Note: the PDK is modified. The flow below ran on IHP SG13G2 with a modified .lib file, in which the cells' delays, pin capacitances and power were randomly rescaled. The results are therefore not those of the original IHP SG13G2. The other PDK files (.lef, .gds, wire RC) are unchanged.

**config.mk**
```make
export PLATFORM = ihp-sg13g2
export DESIGN_NAME = dcim_weight_feeder
export DESIGN_NICKNAME = d
export VERILOG_FILES = /design/src/rtl/dcim_weight_feeder.sv
export SDC_FILE = /design/constraint.sdc
export NUM_CORES = 1
export LEC_CHECK = 0
export BUFFER_PORTS_ARGS = -buffer_cell sg13g2_buf_2
export CAP_MARGIN = 30
export CELL_PAD_IN_SITES_DETAIL_PLACEMENT = 2
export CELL_PAD_IN_SITES_GLOBAL_PLACEMENT = 2
export CORE_ASPECT_RATIO = 1.1
export CORE_UTILIZATION = 30
export CTS_BUF_LIST = sg13g2_buf_4 sg13g2_buf_8
export CTS_CLUSTER_DIAMETER = 50
export DETAILED_ROUTE_END_ITERATION = 6
export GPL_TIMING_DRIVEN = 0
export LIB_FILES = /design/modified/sg13g2_stdcell_typ_1p20V_25C.lib
export PLACE_DENSITY = 0.68
export SLEW_MARGIN = 10
export SYNTH_ARGS = -nofsm -noshare
export SYNTH_HDL_FRONTEND = slang
export SYNTH_SLANG_ARGS = --single-unit
```
**constraint.sdc**
```tcl
create_clock -name clk -period 2.09 [get_ports clk]
set_clock_uncertainty 0.1 [all_clocks]
set_input_delay 0.418 -clock clk [delete_from_list [all_inputs] [get_ports clk]]
set_output_delay 0.418 -clock clk [all_outputs]
set_load 0.02 [all_outputs]
```
**src/rtl/dcim_weight_feeder.sv**
```systemverilog
// Weight feeder for the 16x8 DCIM multiplier macro: buffers one weight load, resets the
// macro, replays the weights as a contiguous init burst, then forwards activations.
module dcim_weight_feeder #(
  parameter int DATA_WIDTH   = 8,
  parameter int ADDR_COUNT   = 16,
  parameter int ADDR_WIDTH   = 4,
  parameter int MRST_CYCLES  = 2,
  parameter int DONE_TIMEOUT = 3
) (
  input  logic                  clk,
  input  logic                  rst_n,
  input  logic                  load_req,
  input  logic                  s_valid,
  output logic                  s_ready,
  input  logic [DATA_WIDTH-1:0] s_data,
  output logic                  mac_rst_n,
  output logic                  pe_ce,
  output logic                  init_enable,
  output logic [DATA_WIDTH-1:0] mac_data,
  input  logic                  init_done,
  output logic [ADDR_WIDTH-1:0] act_idx,
  output logic                  busy,
  output logic                  weights_ok,
  output logic                  err
);

  // state       | meaning
  // S_IDLE      | no weights loaded, macro released from reset
  // S_FILL      | collecting ADDR_COUNT weight bytes
  // S_MRST      | mac_rst_n held low for MRST_CYCLES
  // S_BURST     | B0..B16 replay, pe_ce high every cycle
  // S_WAIT_DONE | waiting up to DONE_TIMEOUT cycles for init_done
  // S_STREAM    | forwarding activations
  typedef enum logic [2:0] {
    S_IDLE, S_FILL, S_MRST, S_BURST, S_WAIT_DONE, S_STREAM
  } state_t;

  localparam int CW = ADDR_WIDTH + 1;
  localparam int TW = 8;
  localparam logic [CW-1:0] LAST_IDX   = CW'(ADDR_COUNT - 1);
  localparam logic [CW-1:0] BURST_LAST = CW'(ADDR_COUNT);
  localparam logic [TW-1:0] MRST_LOAD  = TW'(MRST_CYCLES - 1);
  localparam logic [TW-1:0] DONE_LOAD  = TW'(DONE_TIMEOUT - 1);

  state_t                state_q, state_d;
  logic [CW-1:0]         cnt_q, cnt_d;
  logic [TW-1:0]         tmr_q, tmr_d;
  logic [ADDR_WIDTH-1:0] act_cnt_q, act_cnt_d;
  logic [DATA_WIDTH-1:0] buf_q [ADDR_COUNT];
  logic [DATA_WIDTH-1:0] buf_d [ADDR_COUNT];

  logic                  s_ready_q, s_ready_d;
  logic                  mac_rst_n_q, mac_rst_n_d;
  logic                  pe_ce_q, pe_ce_d;
  logic                  init_enable_q, init_enable_d;
  logic [DATA_WIDTH-1:0] mac_data_q, mac_data_d;
  logic [ADDR_WIDTH-1:0] act_idx_q, act_idx_d;
  logic                  busy_q, busy_d;
  logic                  weights_ok_q, weights_ok_d;
  logic                  err_q, err_d;

  logic                  hs;
  logic [CW-1:0]         cnt_inc;

  always_comb begin
    state_d       = state_q;
    cnt_d         = cnt_q;
    tmr_d         = tmr_q;
    act_cnt_d     = act_cnt_q;
    buf_d         = buf_q;
    pe_ce_d       = 1'b0;
    init_enable_d = 1'b0;
    mac_data_d    = mac_data_q;
    act_idx_d     = act_idx_q;
    err_d         = err_q;
    hs            = s_valid && s_ready_q;
    cnt_inc       = cnt_q + CW'(1);

    unique case (state_q)
      S_IDLE: begin
        if (load_req) begin
          state_d = S_FILL;
          cnt_d   = '0;
          err_d   = 1'b0;
        end
      end
      S_FILL: begin
        if (hs) begin
          buf_d[cnt_q[ADDR_WIDTH-1:0]] = s_data;
          cnt_d = cnt_inc;
          if (cnt_q == LAST_IDX) begin
            state_d = S_MRST;
            tmr_d   = MRST_LOAD;
          end
        end
      end
      S_MRST: begin
        if (tmr_q == '0) begin
          state_d       = S_BURST;
          cnt_d         = '0;
          pe_ce_d       = 1'b1;
          init_enable_d = 1'b1;
          mac_data_d    = buf_q[0];
        end else begin
          tmr_d = tmr_q - TW'(1);
        end
      end
      S_BURST: begin
        // cnt_q is the index of the burst cycle currently on the outputs
        if (cnt_q == BURST_LAST) begin
          state_d = S_WAIT_DONE;
          tmr_d   = DONE_LOAD;
        end else begin
          cnt_d      = cnt_inc;
          pe_ce_d    = 1'b1;
          mac_data_d = (cnt_inc == BURST_LAST) ? '0 : buf_q[cnt_inc[ADDR_WIDTH-1:0]];
        end
      end
      S_WAIT_DONE: begin
        if (init_done) begin
          state_d   = S_STREAM;
          act_cnt_d = '0;
          act_idx_d = '0;
        end else if (tmr_q == '0) begin
          state_d = S_IDLE;
          err_d   = 1'b1;
        end else begin
          tmr_d = tmr_q - TW'(1);
        end
      end
      S_STREAM: begin
        if (hs) begin
          pe_ce_d    = 1'b1;
          mac_data_d = s_data;
          act_idx_d  = act_cnt_q;
          act_cnt_d  = act_cnt_q + ADDR_WIDTH'(1);
        end
        if (!init_done) begin
          state_d = S_IDLE;
          err_d   = 1'b1;
        end else if (load_req) begin
          state_d = S_FILL;
          cnt_d   = '0;
          err_d   = 1'b0;
        end
      end
      default: state_d = S_IDLE;
    endcase

    s_ready_d    = (state_d == S_FILL) || (state_d == S_STREAM);
    mac_rst_n_d  = (state_d != S_MRST);
    busy_d       = (state_d == S_FILL) || (state_d == S_MRST) ||
                   (state_d == S_BURST) || (state_d == S_WAIT_DONE);
    weights_ok_d = (state_d == S_STREAM);
  end

  always_ff @(posedge clk or negedge rst_n) begin
    if (!rst_n) begin
      state_q       <= S_IDLE;
      cnt_q         <= '0;
      tmr_q         <= '0;
      act_cnt_q     <= '0;
      buf_q         <= '{default: '0};
      s_ready_q     <= 1'b0;
      mac_rst_n_q   <= 1'b0;
      pe_ce_q       <= 1'b0;
      init_enable_q <= 1'b0;
      mac_data_q    <= '0;
      act_idx_q     <= '0;
      busy_q        <= 1'b0;
      weights_ok_q  <= 1'b0;
      err_q         <= 1'b0;
    end else begin
      state_q       <= state_d;
      cnt_q         <= cnt_d;
      tmr_q         <= tmr_d;
      act_cnt_q     <= act_cnt_d;
      buf_q         <= buf_d;
      s_ready_q     <= s_ready_d;
      mac_rst_n_q   <= mac_rst_n_d;
      pe_ce_q       <= pe_ce_d;
      init_enable_q <= init_enable_d;
      mac_data_q    <= mac_data_d;
      act_idx_q     <= act_idx_d;
      busy_q        <= busy_d;
      weights_ok_q  <= weights_ok_d;
      err_q         <= err_d;
    end
  end

  assign s_ready     = s_ready_q;
  assign mac_rst_n   = mac_rst_n_q;
  assign pe_ce       = pe_ce_q;
  assign init_enable = init_enable_q;
  assign mac_data    = mac_data_q;
  assign act_idx     = act_idx_q;
  assign busy        = busy_q;
  assign weights_ok  = weights_ok_q;
  assign err         = err_q;

endmodule

```
**ihp-sg13g2_excerpts/config.mk**
```make
# Some lines of ihp-sg13g2/config.mk
# A value set with ?= is a default, which the design's own settings replace.
export DONT_USE_CELLS += \
sg13g2_lgcp_1 \
sg13g2_sighold \
sg13g2_slgcp_1 \
sg13g2_dfrbp_2
export IO_PLACER_V ?= Metal2
export IO_PLACER_H ?= Metal3
export MIN_ROUTING_LAYER    ?= Metal2
export MAX_ROUTING_LAYER    ?= Metal5
```
**ihp-sg13g2_excerpts/tech.lef**
```lef
# Some lines of ihp-sg13g2/lef/sg13g2_tech.lef
LAYER Metal1
  TYPE ROUTING ;
  DIRECTION HORIZONTAL ;
  PITCH 0.42 ;
  WIDTH 0.16 ;
END Metal1
LAYER Metal2
  TYPE ROUTING ;
  DIRECTION VERTICAL ;
  PITCH 0.48 ;
  WIDTH 0.20 ;
END Metal2
LAYER Metal3
  TYPE ROUTING ;
  DIRECTION HORIZONTAL ;
  PITCH 0.42 ;
  WIDTH 0.20 ;
END Metal3
LAYER Metal4
  TYPE ROUTING ;
  DIRECTION VERTICAL ;
  PITCH 0.48 ;
  WIDTH 0.20 ;
END Metal4
LAYER Metal5
  TYPE ROUTING ;
  DIRECTION HORIZONTAL ;
  PITCH 0.42 ;
  WIDTH 0.20 ;
END Metal5
# Some lines of ihp-sg13g2/lef/sg13g2_stdcell.lef
SITE CoreSite
  CLASS CORE ;
  SIZE 0.48 BY 3.78 ;
END CoreSite
```
**ihp-sg13g2_excerpts/setRC.tcl**
```tcl
# Some lines of ihp-sg13g2/setRC.tcl
# Resistance in kohm and capacitance in pF, per um of wire. Final timing uses extracted values instead.
set_layer_rc -layer Metal2 -resistance 2.53519E-03 -capacitance 1.69121E-04
set_layer_rc -layer Metal3 -resistance 1.54329E-03 -capacitance 1.82832E-04
set_layer_rc -layer Metal4 -resistance 6.31424E-04 -capacitance 1.66454E-04
set_layer_rc -layer Metal5 -resistance 6.84051E-04 -capacitance 8.57431E-05
set_wire_rc -signal -resistance 2.07259E-03 -capacitance 1.73072E-04
set_wire_rc -clock -resistance 2.48603E-03 -capacitance 1.44812E-04
```
**ihp-sg13g2_excerpts/modified/cells.lib**
```liberty
/* Modified .lib (not the original IHP SG13G2 values) */
/* An excerpt, not the whole library; the values are the modified ones that the flow read. It holds,
   for a selection of cell families, the type with the most instances after synthesis of the first
   run. It also covers part of the worst setup path after layout of the first run. Some of that
   path's arcs have their delay table, with only the index points near the path's slews and loads.
   The other tables are samples, cut to their first index points. Everything else is left out. */
/* /design/modified/sg13g2_stdcell_typ_1p20V_25C.lib (modified) */
library (sg13g2_stdcell_typ_1p20V_25C) {
  delay_model : table_lookup;
  capacitive_load_unit (1,pf);
  leakage_power_unit : "1pW";
  time_unit : "1ns";
  voltage_unit : "1V";
  input_threshold_pct_fall : 50;
  input_threshold_pct_rise : 50;
  nom_voltage : 1.2;
  output_threshold_pct_fall : 50;
  output_threshold_pct_rise : 50;
  slew_lower_threshold_pct_fall : 20;
  slew_lower_threshold_pct_rise : 20;
  slew_upper_threshold_pct_fall : 80;
  slew_upper_threshold_pct_rise : 80;
  power_lut_template (POWER_7x7ds1) {
    variable_1 : input_transition_time;
    variable_2 : total_output_net_capacitance;
  }
  lu_table_template (TIMING_DELAY_7x7ds1) {
    variable_1 : input_net_transition;
    variable_2 : total_output_net_capacitance;
  }
  power_lut_template (passive_POWER_7x1ds1) {
    variable_1 : input_transition_time;
  }
  cell (sg13g2_a21oi_1) {
    area : 9.072;
    cell_leakage_power : 56.0937;
    pin (Y) {
      direction : "output";
      function : "!((A1*A2)+B1)";
      max_capacitance : 0.3;
      timing () {
        related_pin : "A1";
        timing_sense : negative_unate;
        timing_type : combinational;
        cell_rise (TIMING_DELAY_7x7ds1) {
          index_1 ("0.0186, 0.0966, 0.174");
          index_2 ("0.001, 0.0234");
          values ( \
            "0.0398737, 0.151898", \
            "0.0617506, 0.179488", \
            "0.0737261, 0.202684" \
          );
        }
      }
    }
    pin (A1) {
      direction : "input";
      capacitance : 0.00370712;
      rise_capacitance : 0.00367268;
      fall_capacitance : 0.00374156;
    }
    pin (A2) {
      direction : "input";
      capacitance : 0.00375087;
      rise_capacitance : 0.00380786;
      fall_capacitance : 0.00369389;
    }
    pin (B1) {
      direction : "input";
      capacitance : 0.0035403;
      rise_capacitance : 0.00362702;
      fall_capacitance : 0.00345358;
    }
  }
  cell (sg13g2_and2_1) {
    area : 9.072;
    cell_leakage_power : 92.1987;
    pin (X) {
      direction : "output";
      function : "(A*B)";
      max_capacitance : 0.3;
      timing () {
        related_pin : "B";
        timing_sense : positive_unate;
        timing_type : combinational;
        cell_fall (TIMING_DELAY_7x7ds1) {
          index_1 ("0.0966, 0.174, 0.3294");
          index_2 ("0.001, 0.0234");
          values ( \
            "0.082761, 0.131764", \
            "0.102733, 0.152882", \
            "0.13108, 0.184186" \
          );
        }
      }
    }
    pin (A) {
      direction : "input";
      capacitance : 0.00269511;
      rise_capacitance : 0.00269703;
      fall_capacitance : 0.00269318;
    }
    pin (B) {
      direction : "input";
      capacitance : 0.00268829;
      rise_capacitance : 0.00274487;
      fall_capacitance : 0.0026317;
    }
  }
  cell (sg13g2_buf_1) {
    area : 7.2576;
    cell_leakage_power : 70.6029;
    pin (X) {
      direction : "output";
      function : "A";
      max_capacitance : 0.3;
    }
    pin (A) {
      direction : "input";
      capacitance : 0.00239919;
      rise_capacitance : 0.00243029;
      fall_capacitance : 0.00236809;
    }
  }
  cell (sg13g2_buf_8) {
    area : 23.5872;
    pin (X) {
      direction : "output";
      function : "A";
      max_capacitance : 2.4;
      timing () {
        related_pin : "A";
        timing_sense : positive_unate;
        timing_type : combinational;
        cell_fall (TIMING_DELAY_7x7ds1) {
          index_1 ("0.0186, 0.0966, 0.174");
          index_2 ("0.001, 0.1872, 0.312");
          values ( \
            "0.0996045, 0.203163, 0.259597", \
            "0.158313, 0.263783, 0.320312", \
            "0.1974, 0.306289, 0.362842" \
          );
        }
      }
    }
    pin (A) {
      direction : "input";
      capacitance : 0.00907973;
      rise_capacitance : 0.00923138;
      fall_capacitance : 0.00892808;
    }
  }
  cell (sg13g2_dfrbpq_1) {
    area : 48.9888;
    cell_leakage_power : 347.151;
    pin (Q) {
      direction : "output";
      function : "IQ";
      max_capacitance : 0.3;
    }
    pin (CLK) {
      direction : "input";
      capacitance : 0.00285277;
      rise_capacitance : 0.00305843;
      fall_capacitance : 0.00261283;
      internal_power () {
        rise_power (passive_POWER_7x1ds1) {
          index_1 ("0.0186, 0.0966, 0.174");
          values ( \
            "0.00983165, 0.00948784, 0.00951134" \
          );
        }
      }
    }
    pin (D) {
      direction : "input";
      capacitance : 0.00146221;
      rise_capacitance : 0.00145182;
      fall_capacitance : 0.00147261;
    }
    pin (RESET_B) {
      direction : "input";
      capacitance : 0.00523926;
      rise_capacitance : 0.00524949;
      fall_capacitance : 0.00523073;
    }
    ff (IQ,IQN) {
      clear : "RESET_B'";
      clocked_on : "CLK";
      next_state : "D";
    }
  }
  cell (sg13g2_dfrbpq_2) {
    area : 50.8032;
    pin (Q) {
      direction : "output";
      function : "IQ";
      max_capacitance : 0.6;
      timing () {
        related_pin : "CLK";
        timing_sense : non_unate;
        timing_type : rising_edge;
        cell_rise (TIMING_DELAY_7x7ds1) {
          index_1 ("0.0186, 0.0966, 0.174");
          index_2 ("0.001, 0.0468, 0.078");
          values ( \
            "0.184227, 0.26317, 0.311084", \
            "0.225531, 0.304464, 0.352342", \
            "0.253787, 0.332702, 0.380535" \
          );
        }
      }
    }
    pin (CLK) {
      direction : "input";
      capacitance : 0.00286243;
      rise_capacitance : 0.00306844;
      fall_capacitance : 0.00262208;
    }
    pin (D) {
      direction : "input";
      capacitance : 0.00146598;
      rise_capacitance : 0.00145573;
      fall_capacitance : 0.00147624;
    }
    pin (RESET_B) {
      direction : "input";
      capacitance : 0.00528464;
      rise_capacitance : 0.00529531;
      fall_capacitance : 0.00527575;
    }
    ff (IQ,IQN) {
      clear : "RESET_B'";
      clocked_on : "CLK";
      next_state : "D";
    }
  }
  cell (sg13g2_inv_1) {
    area : 5.4432;
    cell_leakage_power : 28.3514;
    pin (Y) {
      direction : "output";
      function : "!(A)";
      max_capacitance : 0.3;
      timing () {
        related_pin : "A";
        timing_sense : negative_unate;
        timing_type : combinational;
        cell_rise (TIMING_DELAY_7x7ds1) {
          index_1 ("0.0186, 0.0966, 0.174");
          index_2 ("0.001, 0.0234");
          values ( \
            "0.0191252, 0.0789541", \
            "0.0370451, 0.118462", \
            "0.0459971, 0.149758" \
          );
        }
      }
    }
    pin (A) {
      direction : "input";
      capacitance : 0.00321154;
      rise_capacitance : 0.0032695;
      fall_capacitance : 0.0031536;
    }
  }
  cell (sg13g2_mux2_1) {
    area : 18.144;
    cell_leakage_power : 115.779;
    pin (X) {
      direction : "output";
      function : "(!S*A0)+(S*A1)";
      max_capacitance : 0.3;
      timing () {
        related_pin : "A0";
        timing_sense : positive_unate;
        timing_type : combinational;
        cell_rise (TIMING_DELAY_7x7ds1) {
          index_1 ("0.0186, 0.0966");
          index_2 ("0.001, 0.0234");
          values ( \
            "0.0886492, 0.167891", \
            "0.128499, 0.208114" \
          );
        }
      }
      internal_power () {
        related_pin : "S";
        rise_power (POWER_7x7ds1) {
          index_1 ("0.0186, 0.0966");
          index_2 ("0.001, 0.0234");
          values ( \
            "0.00644451, 0.00671473", \
            "0.00637966, 0.00663618" \
          );
        }
      }
    }
    pin (A0) {
      direction : "input";
      capacitance : 0.00316983;
      rise_capacitance : 0.00321823;
      fall_capacitance : 0.00312141;
    }
    pin (A1) {
      direction : "input";
      capacitance : 0.00328846;
      rise_capacitance : 0.00333667;
      fall_capacitance : 0.00324024;
    }
    pin (S) {
      direction : "input";
      capacitance : 0.00575735;
      rise_capacitance : 0.00581011;
      fall_capacitance : 0.00570459;
    }
  }
  cell (sg13g2_nand2_1) {
    area : 7.2576;
    cell_leakage_power : 47.1224;
    pin (Y) {
      direction : "output";
      function : "!(A*B)";
      max_capacitance : 0.3;
    }
    pin (A) {
      direction : "input";
      capacitance : 0.00300137;
      rise_capacitance : 0.00304475;
      fall_capacitance : 0.00295799;
    }
    pin (B) {
      direction : "input";
      capacitance : 0.00309724;
      rise_capacitance : 0.00321987;
      fall_capacitance : 0.00297461;
    }
  }
  cell (sg13g2_nand2_2) {
    area : 10.8864;
    pin (Y) {
      direction : "output";
      function : "!(A*B)";
      max_capacitance : 0.6;
      timing () {
        related_pin : "A";
        timing_sense : negative_unate;
        timing_type : combinational;
        cell_fall (TIMING_DELAY_7x7ds1) {
          index_1 ("0.174, 0.3294");
          index_2 ("0.001, 0.0468");
          values ( \
            "0.0931075, 0.316998", \
            "0.117557, 0.404122" \
          );
        }
      }
    }
    pin (A) {
      direction : "input";
      capacitance : 0.00581528;
      rise_capacitance : 0.00591159;
      fall_capacitance : 0.00571899;
    }
    pin (B) {
      direction : "input";
      capacitance : 0.00594166;
      rise_capacitance : 0.0061904;
      fall_capacitance : 0.00569291;
    }
  }
  cell (sg13g2_nor2_1) {
    area : 7.2576;
    cell_leakage_power : 53.9003;
    pin (Y) {
      direction : "output";
      function : "!(A+B)";
      max_capacitance : 0.3;
      timing () {
        related_pin : "A";
        timing_sense : negative_unate;
        timing_type : combinational;
        cell_rise (TIMING_DELAY_7x7ds1) {
          index_1 ("0.0186, 0.0966, 0.174");
          index_2 ("0.001, 0.0234");
          values ( \
            "0.0343973, 0.141792", \
            "0.0538007, 0.167313", \
            "0.0643438, 0.189581" \
          );
        }
      }
    }
    pin (A) {
      direction : "input";
      capacitance : 0.00307109;
      rise_capacitance : 0.0030423;
      fall_capacitance : 0.00309987;
    }
    pin (B) {
      direction : "input";
      capacitance : 0.00294825;
      rise_capacitance : 0.0030227;
      fall_capacitance : 0.00287379;
    }
  }
  cell (sg13g2_o21ai_1) {
    area : 9.072;
    cell_leakage_power : 65.8528;
    pin (Y) {
      direction : "output";
      function : "!((A1+A2)*B1)";
      max_capacitance : 0.3;
      timing () {
        related_pin : "A1";
        timing_sense : negative_unate;
        timing_type : combinational;
        cell_rise (TIMING_DELAY_7x7ds1) {
          index_1 ("0.0186, 0.0966");
          index_2 ("0.001, 0.0234");
          values ( \
            "0.0868939, 0.290715", \
            "0.123953, 0.332842" \
          );
        }
      }
      internal_power () {
        related_pin : "B1";
        rise_power (POWER_7x7ds1) {
          index_1 ("0.0186, 0.0966, 0.174");
          index_2 ("0.001, 0.0234");
          values ( \
            "0.00124282, 0.0016197", \
            "0.00113027, 0.00144649", \
            "0.00123908, 0.00134034" \
          );
        }
      }
    }
    pin (A1) {
      direction : "input";
      capacitance : 0.00411329;
      rise_capacitance : 0.0042263;
      fall_capacitance : 0.00400028;
    }
    pin (A2) {
      direction : "input";
      capacitance : 0.00407553;
      rise_capacitance : 0.0043036;
      fall_capacitance : 0.00384747;
    }
    pin (B1) {
      direction : "input";
      capacitance : 0.00391575;
      rise_capacitance : 0.00402554;
      fall_capacitance : 0.00380596;
    }
  }
  cell (sg13g2_or2_1) {
    area : 9.072;
    cell_leakage_power : 57.4475;
    pin (X) {
      direction : "output";
      function : "(A+B)";
      max_capacitance : 0.3;
      timing () {
        related_pin : "A";
        timing_sense : positive_unate;
        timing_type : combinational;
        cell_rise (TIMING_DELAY_7x7ds1) {
          index_1 ("0.0186, 0.0966, 0.174");
          index_2 ("0.001, 0.0234");
          values ( \
            "0.0834227, 0.181065", \
            "0.138425, 0.236841", \
            "0.173896, 0.273599" \
          );
        }
      }
    }
    pin (A) {
      direction : "input";
      capacitance : 0.00212313;
      rise_capacitance : 0.002115;
      fall_capacitance : 0.00213124;
    }
    pin (B) {
      direction : "input";
      capacitance : 0.00197552;
      rise_capacitance : 0.00202011;
      fall_capacitance : 0.00193093;
    }
  }
  cell (sg13g2_xnor2_1) {
    area : 14.5152;
    cell_leakage_power : 72.0638;
    pin (Y) {
      direction : "output";
      function : "!(A^B)";
      max_capacitance : 0.3;
      timing () {
        related_pin : "A";
        timing_sense : non_unate;
        timing_type : combinational;
        cell_rise (TIMING_DELAY_7x7ds1) {
          index_1 ("0.0186, 0.0966, 0.174");
          index_2 ("0.001, 0.0234, 0.039");
          values ( \
            "0.0777864, 0.266573, 0.395176", \
            "0.117171, 0.312574, 0.441697", \
            "0.141637, 0.352305, 0.482543" \
          );
        }
      }
    }
    pin (A) {
      direction : "input";
      capacitance : 0.00567801;
      rise_capacitance : 0.00571153;
      fall_capacitance : 0.00564449;
    }
    pin (B) {
      direction : "input";
      capacitance : 0.00513919;
      rise_capacitance : 0.00516071;
      fall_capacitance : 0.00511768;
    }
  }
}
```
Results with the modified .lib:
# == Word-level counts from Yosys, hierarchy flattened ==
# Cells that the tools add are included.
# classes
reduce_logical,19
muxes,47
eq_ne,24
add_sub_neg,3
n_bitwise,2
magnitude_cmp,3
# op_table
operator,n
$bwmux W128,1
$mux W8,12
$bmux W8 S4,1
$demux W8 S4,1
$pmux W8 S4,1
$mux W5,5
$pmux W5 S5,1
$mux W3,8
$pmux W8 S3,1
$ne A2 B2 Y1 const B,10
$pmux W3 S6,1
$pmux W4 S2,2
$eq A3 B2 Y1 const B,4
$eq A3 B3 Y1 const B,4
$mux W4,3
$eq A5 B5 Y1 const B,2
$ge A5 B5 Y1 const B,2
$not A4 Y5,2
$reduce_and A5 Y1,2
$logic_not A8 Y1,1
$mux W1,8
$sub A8 B1 Y8 const B,1
$eq A3 B1 Y1 const B,2
$pmux W1 S3,2
other kinds (15),21
# word_totals
elab_cells,127
out_inout_bits,19
ff_bits,167
in_bits,13

# == Depth between registers and ports, before layout ==
# Gate-level depths: netlist of the first run.
# logic_depth
ltp_word,8
depth_mapped,10

# == Worst setup path before layout of the first run ==
# Ideal clock, no wire load.
# synth_path
path_kind,input-to-reg
from,input port s_valid
to,register buf_q[39] in the netlist's numbering
path_buffers,3
path_stages,8
required_ns,1.858
arrival_time_ns,1.604
path_slack_ns,0.254
path_cell_list,and2_1 -> buf_2 -> nand3_1 -> buf_4 -> nor2_2 -> nand4_1 -> buf_4 -> mux2_1
# synth_via
elab_chain_len,2
# synth_lines
item,line_no,source
"start, declared",13,"input logic s_valid,"
$logic_and A1 B1 Y1,76,hs = s_valid && s_ready_q;
$reduce_and A2 Y1 (no source line),--,
"end signal, assigned",178,buf_q <= buf_d;
"end, declared",49,logic [DATA_WIDTH-1:0] buf_q [ADDR_COUNT];
# Every way passes these cells.
# A chain may end at the register's enable or synchronous reset.

# == Final worst setup path of the first run ==
# layout_path
from,register state_q[2]
to,register tmr_q[5]
# layout_via
elab_chain_len,3
# layout_lines
item,line_no,source
"start, declared",45,"state_t state_q, state_d;"
"start signal, assigned",174,state_q <= state_d;
"$eq A3 B3 Y1, or another cell as far along",79,unique case (state_q)
$ne A2 B2 Y1 (no source line) or $reduce_bool A4 Y1 (tied branches),--,
$reduce_and A5 Y1 (no source line),--,
"end signal, assigned",176,tmr_q <= tmr_d;
"end, declared",47,"logic [TW-1:0] tmr_q, tmr_d;"
# Parallel ways exist; a longest one is shown, timed or not.

# == The excerpt's cells in the synthesized netlist of the first run ==
# synth_cells_by_type
lib_cell,n,total_area_um2
dfrbpq_1,167,8181.1
mux2_1,146,2649.0
nand2_1,38,275.8
o21ai_1,34,308.4
nor2_1,29,210.5
buf_1,27,196.0
a21oi_1,18,163.3
inv_1,12,65.3
buf_8,10,235.9
and2_1,5,45.4
xnor2_1,3,43.5
or2_1,2,18.1
nand2_2,1,10.9
other types (21),149,2636.0
all cells,641,15039.2

# == Slew, load and delay along the final worst setup path of the first run ==
# Loads are pin plus wire capacitance. Wire resistance can move a delay away from a plain table lookup.
# layout_launch
path_kind,reg-to-reg
launch_clk_at_ns,0.5407
# layout_arcs
lib_cell,arc,edge_in_out,wire_delay_in_ns,in_slew_ns,load_pF,arc_delay_ns
dfrbpq_2,CLK -> Q,rise -> rise,0.0000,0.0480,0.0188,0.2304
buf_8,A -> X,rise -> rise,0.0003,0.0557,0.0242,0.1311
buf_16,A -> X,rise -> rise,0.0002,0.0421,0.0468,0.1207
nand2b_1,B -> Y,rise -> fall,0.0003,0.0412,0.0107,0.1340
buf_8,A -> X,fall -> fall,0.0001,0.1146,0.0196,0.1780
o21ai_1,A2 -> Y,fall -> rise,0.0002,0.0413,0.0132,0.1999
nand2_2,A -> Y,rise -> fall,0.0002,0.2265,0.0077,0.1372
and2_1,B -> X,fall -> fall,0.0001,0.1016,0.0122,0.1086
buf_8,A -> X,fall -> fall,0.0001,0.0412,0.0282,0.1318
buf_16,A -> X,fall -> fall,0.0002,0.0414,0.0416,0.1282
o21ai_1,A1 -> Y,fall -> rise,0.0001,0.0381,0.0067,0.1486
nand2_1,A -> Y,rise -> fall,0.0001,0.1342,0.0028,0.1068
# layout_capture
arrival_time_ns,2.2980
required_ns,2.3935
path_slack_ns,0.0955

Results with the modified .lib:
==> impl_metrics.toml, run 1 <==
[status]
status = "finished, violations left"
failed_checks = "fanout limit"

[cts]
clockBufferDepth = 3
clock_sinks = 167
clkLatencyLatePin_ps = 540
cts-buffers-inserted = 49
h-tree-depth = 5
cts_root_buffer = "buf_8"
path_clk_slew_ps = 50
cts_tree = "built"

[route]
wl_per_cell_um = 43.76
first_iter_violations = 242
wl_metal2_um = 19190
viasPerCell = 7.081
ant_nets = 0
dr.pass1.iters = 4
vias = 5686
wl_um = 35140
dr_wl_metal3_um = 15430
metal4_length_um = 519
drc = 0

[timing]
rsz0062_at_grt = "yes"
finalCritPeriodShare_pct = 95.43
fanout_violations = 1
tightest_slew_ps = 413.1
max_freq_ghz = 0.5014
setup_violations = 0
relSlewSlack_pct = 83.52
finalSetupTns_ps = 0
hold_viol = 0
slew_violations = 0
hold_ws_ps = 179.0
fin_crit_ps = 1994

[place]
io_buffers = 22
gp_congestion = 0.4518
dp.cells = 721
hpwl_um = 25670
place_area_sq_mm = 0.01566

[finish]
nets = 811
antenna_cells = 0
fill_cells = 3114
utilization_pct = 35.59
area_delta_synth_final_pct = 16.30
drive_above_1_share_pct = 18.93
multiInputGateArea_sq_mm = 0.005968
seqCellArea_sq_mm = 0.008185
final_common_cell = "dfrbpq_1"
mostFrequentLayoutCells = "dfrbpq_1, mux2_1, buf_1, buf_8, buf_2"
stdcell_area_sq_mm = 0.01749
final_cells = 803

[synth]
syn_area_per_cell_sq_um = 23.46
synth_top_area_share_pct = 54.40
synthCells = 641
synth_warnings = 1
syn_nets = 654
synth_largest_area_cell = "dfrbpq_1"
synth_area_sq_mm = 0.01504
ys_seq_area_share_pct = 54.40
netlist_top_cells_area = "dfrbpq_1, mux2_1, mux4_1"
ys_ff_latch = 167
synth_cell_types = 34

[floorplanning]
taps = 0
start_util_pct = 30.60
die-area_sq_mm = 0.06705
rows = 61
core_sq_mm = 0.04914
dieWidth_um = 248.5
io_pins = 32
fp.dieH_um = 269.8

[pwr]
p_per_area_mw_per_mm2 = 719.7
p_sw_mw = 3.563
leakage_nw = 1038
comb_power_share_pct = 31.1
peakVddDrop_mv = 12.16
p_int_mw = 9.024
sequentialPowerShare_pct = 47.9
p_sw_share_pct = 28.30
clkPwrFrac_pct = 21.0

[hold_path]
min_path_type = "input pin to flip-flop"

[critical_path]
cp.required_ps = 2390
crit_fanout = 8
cp-end-kind = "flip-flop"
critPathKind = "flip-flop to flip-flop"
cp.arrival_ps = 2300
start_kind = "flip-flop"

[grt]
grt_use_total_pct = 6.995
grt_pass1_wl_um = 52400
grt_max_degree = 17
antenna_found_initial = 0
grt_pass1_vias = 6339
overflow = 0

[flow_run]
cap_violations = 0
==> worst paths after layout <==
| kind | start | endpoint | slack (ps) | depth (start not counted) |
|---|---|---|---|---|
| worst max-delay path | state_q[2] | tmr_q[5] | 100 | 11 |
| worst min-delay path | load_req | s_ready | 180 | 5 |
| worst max register to register | state_q[2] | tmr_q[5] | 100 | 11 |
| worst min register to register | tmr_q[7] | tmr_q[7] | 200 | 1 |
| max in group asynchronous | rst_n | busy | 240 | 5 |
| min in group asynchronous | rst_n | cnt_q[0] | 430 | 2 |
==> cells in the mapped netlist (all sizes together) <==
cell	instances
nand3b	5
buf	68
nor2	30
o21ai	34
dfrbpq	167
xor2	3
mux2	146
xnor2	3
a22oi	9
and3	1
a21o	5
a221oi	10
and2	5
inv	12
nand4	9
a21oi	19
nand2b	5
nand3	13
nor4	4
nor3	11
nand2	39
or2	2
nor2b	9
mux4	32
==> power by group through the flow <==
stage	registers, mW	logic, mW	clock network, mW
2_1_floorplan	5.96	2.48	0
3_3_place_gp	6.03	3.36	0
3_5_place_dp	6.09	3.60	0
4_1_cts	6.04	3.83	2.65
5_1_grt	6.13	4.23	2.80
6_report	6.04	3.92	2.64
==> per-layer routing <==
layer / track usage, % / vias up / part of all wire [%]
Metal5: 0 / - / 0
Metal4: 0 / 0 / 1.5
Metal3: 10.94 / 62 / 44
Metal2: 17.70 / 2824 / 55
Metal1: - / 2800 / -
==> kinds of logic after synthesis <==
logic type / Yosys count / synth area share (%)
mux: 178 / 25.72
flops: 167 / 54.40
simple gates: 133 / 7.854
buf+inv: 80 / 6.177
compound gates: 77 / 5.270
xor+xnor: 6 / 0.5791
==> timing repair <==
item                                   in CTS  in global routing
cloned                                      0                  0
setup buffers                              12                 16
pin swaps                                   5                  9
endpoints found under the hold margin       1                  0
hold buffers                                1                  0
setup endpoints to repair                 146                 66
resized for setup                          42                 29
==> layout make-up <==
type,instances,area share (%)
Sequential cell,167,46.79
Multi-Input combinational cell,394,34.12
Timing Repair Buffer,109,6.660
Clock buffer,49,6.608
Buffer,65,5.228
Inverter,12,0.3734
Clock inverter,7,0.2178
==> per-stage QoR <==
stage / total power [mW] / worst slack, ps
floorplan: 8.442 / 254.4
global placement: 9.391 / -1909
detailed placement: 9.690 / -1355
CTS: 12.52 / 2.944
global route: 13.16 / -11.39
finish: 12.59 / 95.50
==> registers in the layout, indices dropped and copies added, names as in the netlist <==
name         cells
act_idx          4
err              1
buf_q          128
s_ready          1
tmr_q            8
busy             1
pe_ce            1
act_cnt_q        4
init_enable      1
cnt_q            5
mac_rst_n        1
state_q          3
weights_ok       1
mac_data         8
==> worst max-delay path, cell delays in order, from the launching register on <==
cell	delay [ps]
dfrbpq_2	230
buf_8	130
buf_16	120
nand2b_1	130
buf_8	180
o21ai_1	200
nand2_2	140
and2_1	110
buf_8	130
buf_16	130
o21ai_1	150
nand2_1	110
No activity file was read; power rests on OpenSTA's default activity.
==> run 2, diff against run 1 <==
--- a/config.mk
+++ b/config.mk
@@ -9,7 +9,7 @@
 export CAP_MARGIN = 30
 export CELL_PAD_IN_SITES_DETAIL_PLACEMENT = 2
 export CELL_PAD_IN_SITES_GLOBAL_PLACEMENT = 2
-export CORE_ASPECT_RATIO = 1.1
+export CORE_ASPECT_RATIO = 1.2
 export CORE_UTILIZATION = 30
 export CTS_BUF_LIST = sg13g2_buf_4 sg13g2_buf_8
 export CTS_CLUSTER_DIAMETER = 50
Results with the modified .lib:
==> run 2 against run 1 <==
Compared with the run above: the run still ends with fanout limit unresolved; power decreased by 0.27%; global-route usage is 0.060 points lower; core utilization down 0.38 points; combinational power is 1% higher; design area is 0.64% lower; maximum frequency is 2.4% lower; clock-buffer cell count stayed put; sequential share of layout area is 0.29 points higher; final cell count shrank 0.62%; setup slack worse by 49 ps; critical path depth decreased by 3; largest cell class unchanged.
==> impl_metrics.toml, run 2 (same netlist as run 1, synthesis figures left out) <==
[status]
status = "finished, violations left"
failed_checks = "fanout limit"

[route]
viasPerCell = 7.242
first_iter_violations = 228
drc = 0
wl_metal2_um = 20020
vias = 5779
dr_wl_metal3_um = 14680
dr.pass1.iters = 4
dr.max_layer_used = "Metal5"
wl_um = 35050
wl_per_cell_um = 43.93
ant_nets = 0
metal4_length_um = 289

[hold_path]
min-delay-start = "load_req"
hold_depth = 3
min_path_type = "input pin to flip-flop"
worstHoldEndpoint = "busy"

[floorplanning]
start_util_pct = 30.47
dieWidth_um = 239.4
die-area_sq_mm = 0.06710
fp.dieH_um = 280.3
rows = 64
io_pins = 32
core_sq_mm = 0.04935
taps = 0

[finish]
final_common_cell = "dfrbpq_1"
largest_reg_flops = 128
nets = 806
largest_register = "buf_q"
area_delta_synth_final_pct = 15.55
drive_above_1_share_pct = 19.05
antenna_cells = 0
mostFrequentLayoutCells = "dfrbpq_1, mux2_1, buf_1, buf_8, buf_2"
final_cells = 798
fill_cells = 3153

[timing]
finalCritPeriodShare_pct = 97.79
setup_slack_ps = 46.22
fanout_violations = 1
max_freq_ghz = 0.4893
hold_viol = 0
tightest_slew_ps = 418.2
relSlewSlack_pct = 83.32
hold_ws_ps = 167.4
slew_violations = 0
fin_crit_ps = 2044
setup_violations = 0

[pwr]
p_per_area_mw_per_mm2 = 722.4
peakVddDrop_mv = 7.065
total_power_mw = 12.55
leakage_nw = 1045

[flow_run]
cap_violations = 0

[grt]
overflow = 0
grt_pass1_vias = 6345
antenna_found_initial = 0
grt_pass1_wl_um = 51590
grt_max_degree = 17
grt_use_total_pct = 6.935

[critical_path]
cp.required_ps = 2400
crit_fanout = 8
cp-end-kind = "flip-flop"
rr_endpoint = "state_q[0]"
rrSetupSlack_ps = 50
rr_worst_depth = 8
cp.arrival_ps = 2350
start_kind = "flip-flop"
critPathKind = "flip-flop to flip-flop"
r2r-start = "cnt_q[2]"

[place]
gp_congestion = 0.4561
io_buffers = 22
dp.cells = 719
hpwl_um = 26330
pre_cts_ws_ps = -1263

[cts]
h-tree-depth = 5
path_clk_slew_ps = 40
cts_tree = "built"
clock_sinks = 167
cts-buffers-inserted = 49
cts_root_buffer = "buf_8"
clkLatencyLatePin_ps = 540
clockBufferDepth = 3
run 2: cell count changes in the layout (fill, tap and decap cells not counted), sizes merged:
cell  previous run  this run
buf            222       217
run 2: repair_timing:
action / in CTS / in global routing
setup buffers: 12 / 15
hold buffers: 1 / 0
hold endpoints to repair: 1 / 0
pin swaps: 7 / 9
gates resized for setup: 52 / 18
setup endpoints to repair: 131 / 41
run 2: worst max-delay path: stages, from the launching register on:
cell	delay, ps
dfrbpq_2	250
buf_16	160
nand4_1	230
buf_2	250
buf_1	160
or2_1	240
o21ai_1	210
a21oi_1	130
or2_1	190
run 2: area by class of cell:
class                   instances  area [sq um]  share of cell area [%]
flip-flops and latches        167          8183                   47.09
multi-input cells             394          5957                   34.28
clock buffers                  49          1156                   6.651
repair buffers                106          1129                   6.494
plain buffers                  63         851.0                   4.897
inverters                      12         65.32                  0.3759
clock inverters                 7         38.10                  0.2193
run 2: metal layers:
| metal | vias to the layer above | track usage (%) |
|---|---|---|
| Metal1 | 2796 | - |
| Metal2 | 2923 | 18.27 |
| Metal4 | 3 | 0.01325 |
| Metal5 | - | 0 |
| Metal3 | 57 | 10.38 |
run 2: how the worst max path moves through the flow:
stage / startpoint / end / slack (ps) / cells after the start
floorplan: s_valid / buf_q[39] / 250 / 8
global placement: rst_n / tmr_q[1] / -1850 / 1
detailed placement: cnt_q[0] / mac_data[0] / -1260 / 9
CTS: state_q[2] / tmr_q[5] / 8 / 11
global route: cnt_q[2] / state_q[0] / -90 / 8
finish: cnt_q[2] / state_q[0] / 50 / 8
run 2: where the power goes:
group          switching, mW  internal (mW)
Combinational           2.00           1.96
Clock                  0.993           1.57
Sequential             0.542           5.49
Total                   3.54           9.02
run 2: metrics by stage:
step	cell area, sq um	setup TNS, ps	utilization (%)
floorplan	15040	0	-
global placement	15240	-301770	30.88
detailed placement	15650	-60650	31.70
CTS	17230	0	34.91
global route	17380	-182.2	35.21
finish	17380	0	35.21
==> run 3, diff against run 2 <==
--- a/config.mk
+++ b/config.mk
@@ -7,7 +7,7 @@
 export LEC_CHECK = 0
 export BUFFER_PORTS_ARGS = -buffer_cell sg13g2_buf_2
 export CAP_MARGIN = 30
-export CELL_PAD_IN_SITES_DETAIL_PLACEMENT = 2
+export CELL_PAD_IN_SITES_DETAIL_PLACEMENT = 1
 export CELL_PAD_IN_SITES_GLOBAL_PLACEMENT = 2
 export CORE_ASPECT_RATIO = 1.2
 export CORE_UTILIZATION = 30
Results with the modified .lib:
==> run 3 against run 2 <==
Compared with the run above: the flow still finishes with violations (fanout limit); first-iteration DRC count increased by 14%; wire length fell by 3.7%; global-route usage is 0.14 points lower; setup slack gained 3.0 ps; flip-flop and latch count unchanged; combinational power down 3%; worst hold slack got worse by 14 ps; critical path type unchanged; critical endpoint is now mac_data[7]; largest power group unchanged.
==> impl_metrics.toml, run 3 (same netlist as run 1, synthesis figures left out) <==
[timing]
finalCritPeriodShare_pct = 97.64
setup_slack_ps = 49.27
tightest_slew_ps = 438.1
fanout_violations = 1
hold_viol = 0
fin_crit_ps = 2041
max_freq_ghz = 0.4900
rsz0062_at_grt = "no"
setup_violations = 0
relSlewSlack_pct = 82.53
slew_violations = 0

[critical_path]
rrSetupSlack_ps = 50
cp-end-kind = "flip-flop"
cp.arrival_ps = 2350
critPathKind = "flip-flop to flip-flop"
start_kind = "flip-flop"
cp.required_ps = 2400
r2r-start = "state_q[2]"
rr_endpoint = "mac_data[7]"
crit_fanout = 8
rr_worst_depth = 12

[cts]
clock_sinks = 167
clkLatencyLatePin_ps = 540
cts_tree = "built"
cts-buffers-inserted = 49
cts_root_buffer = "buf_8"
path_clk_slew_ps = 50
h-tree-depth = 5
clockBufferDepth = 3

[pwr]
p_sw_mw = 3.486
comb_power_share_pct = 30.8
sequentialPowerShare_pct = 48.5
leakage_nw = 1024
p_per_area_mw_per_mm2 = 717.4
p_sw_share_pct = 27.96
p_int_mw = 8.982
peakVddDrop_mv = 11.53
clkPwrFrac_pct = 20.8

[grt]
antenna_found_initial = 0
grt_pass1_wl_um = 50530
grt_pass1_vias = 6276
grt_max_degree = 17
overflow = 0
grt_use_total_pct = 6.796

[finish]
final_common_cell = "dfrbpq_1"
mostFrequentLayoutCells = "dfrbpq_1, mux2_1, buf_1, buf_8, buf_2"
largest_register = "buf_q"
antenna_cells = 0
area_delta_synth_final_pct = 15.58
stdcell_area_sq_mm = 0.01738
largest_reg_flops = 128
nets = 809
drive_above_1_share_pct = 19.23

[route]
ant_nets = 0
dr.pass1.iters = 4
wl_per_cell_um = 42.15
wl_metal2_um = 18380
vias = 5686
drc = 0
wl_um = 33760
viasPerCell = 7.099
first_iter_violations = 260
metal4_length_um = 944
dr.max_layer_used = "Metal5"
dr_wl_metal3_um = 14420

[floorplanning]
io_pins = 32
core_sq_mm = 0.04935
dieWidth_um = 239.4
rows = 64
taps = 0
die-area_sq_mm = 0.06710
fp.dieH_um = 280.3
start_util_pct = 30.47

[place]
io_buffers = 22
place_area_sq_mm = 0.01565
hpwl_um = 25320
pre_cts_ws_ps = -1267
gp_congestion = 0.4561

[hold_path]
min-delay-start = "load_req"
worstHoldEndpoint = "busy"
min_path_type = "input pin to flip-flop"
hold_depth = 3

[flow_run]
cap_violations = 0

[status]
status = "finished, violations left"
failed_checks = "fanout limit"
[run 3: worst max path at each step]
| stage | from | endpoint | slack, ps | cells past startpoint |
|---|---|---|---|---|
| final | state_q[2] | mac_data[7] | 50 | 12 |
| after detailed placement | cnt_q[0] | mac_data[0] | -1270 | 9 |
| after floorplan | s_valid | buf_q[39] | 250 | 8 |
| after CTS | state_q[1] | mac_data[7] | 2 | 8 |
| after global placement | rst_n | tmr_q[1] | -1850 | 1 |
| after global routing | state_q[2] | mac_data[7] | 3 | 12 |
[run 3: what timing repair did]
item / in CTS / in global routing
hold buffers: 1 / 0
pin swaps: 8 / 9
endpoints found under the hold margin: 1 / 0
setup endpoints to repair: 138 / 45
resized for setup: 47 / 24
setup buffers: 17 / 12
[run 3: worst max-delay path: stages, from the launching register on]
cell and delay [ps]:
dfrbpq_1 230, buf_8 150, buf_8 140, nand2b_2 70, buf_8 140, nor2_1 40, o21ai_1 160, nand2b_1 280
buf_8 230, buf_8 140, buf_8 140, nor2_1 50, a21oi_1 30
[run 3: per-layer routing]
metal | GRT usage (%) | vias to the layer above
Metal1 | - | 2798
Metal4 | 0.1524 | 2
Metal3 | 10.27 | 82
Metal2 | 17.64 | 2804
Metal5 | 0 | -
[run 3: through the flow]
stage | util (%) | TNS [ps] | total power, mW | hold slack, ps | std cells
after floorplan | - | 0 | 8.442 | 163.4 | 641
after global placement | 30.88 | -301770 | 9.421 | 173.9 | 663
after detailed placement | 31.70 | -59210 | 9.698 | 177.9 | 719
after CTS | 34.91 | 0 | 12.49 | 118.9 | 792
after global routing | 35.22 | 0 | 13.04 | 144.1 | 801
final | 35.22 | 0 | 12.47 | 153.2 | 801
[run 3: power by group through the flow]
stage / logic [mW] / registers [mW] / clock network (mW)
2_1_floorplan: 2.48 / 5.96 / 0
3_3_place_gp: 3.39 / 6.03 / 0
3_5_place_dp: 3.62 / 6.08 / 0
4_1_cts: 3.85 / 6.03 / 2.61
5_1_grt: 4.15 / 6.14 / 2.75
6_report: 3.84 / 6.04 / 2.59
[run 3: final cells by class]
| class | count | area (sq um) |
|---|---|---|
| Inverter | 12 | 65.32 |
| Multi-Input combinational cell | 394 | 5968 |
| Sequential cell | 167 | 8183 |
| Clock inverter | 7 | 38.10 |
| Clock buffer | 49 | 1156 |
| Fill cell | 3225 | 31970 |
| Timing Repair Buffer | 108 | 1130 |
| Buffer | 64 | 841.9 |
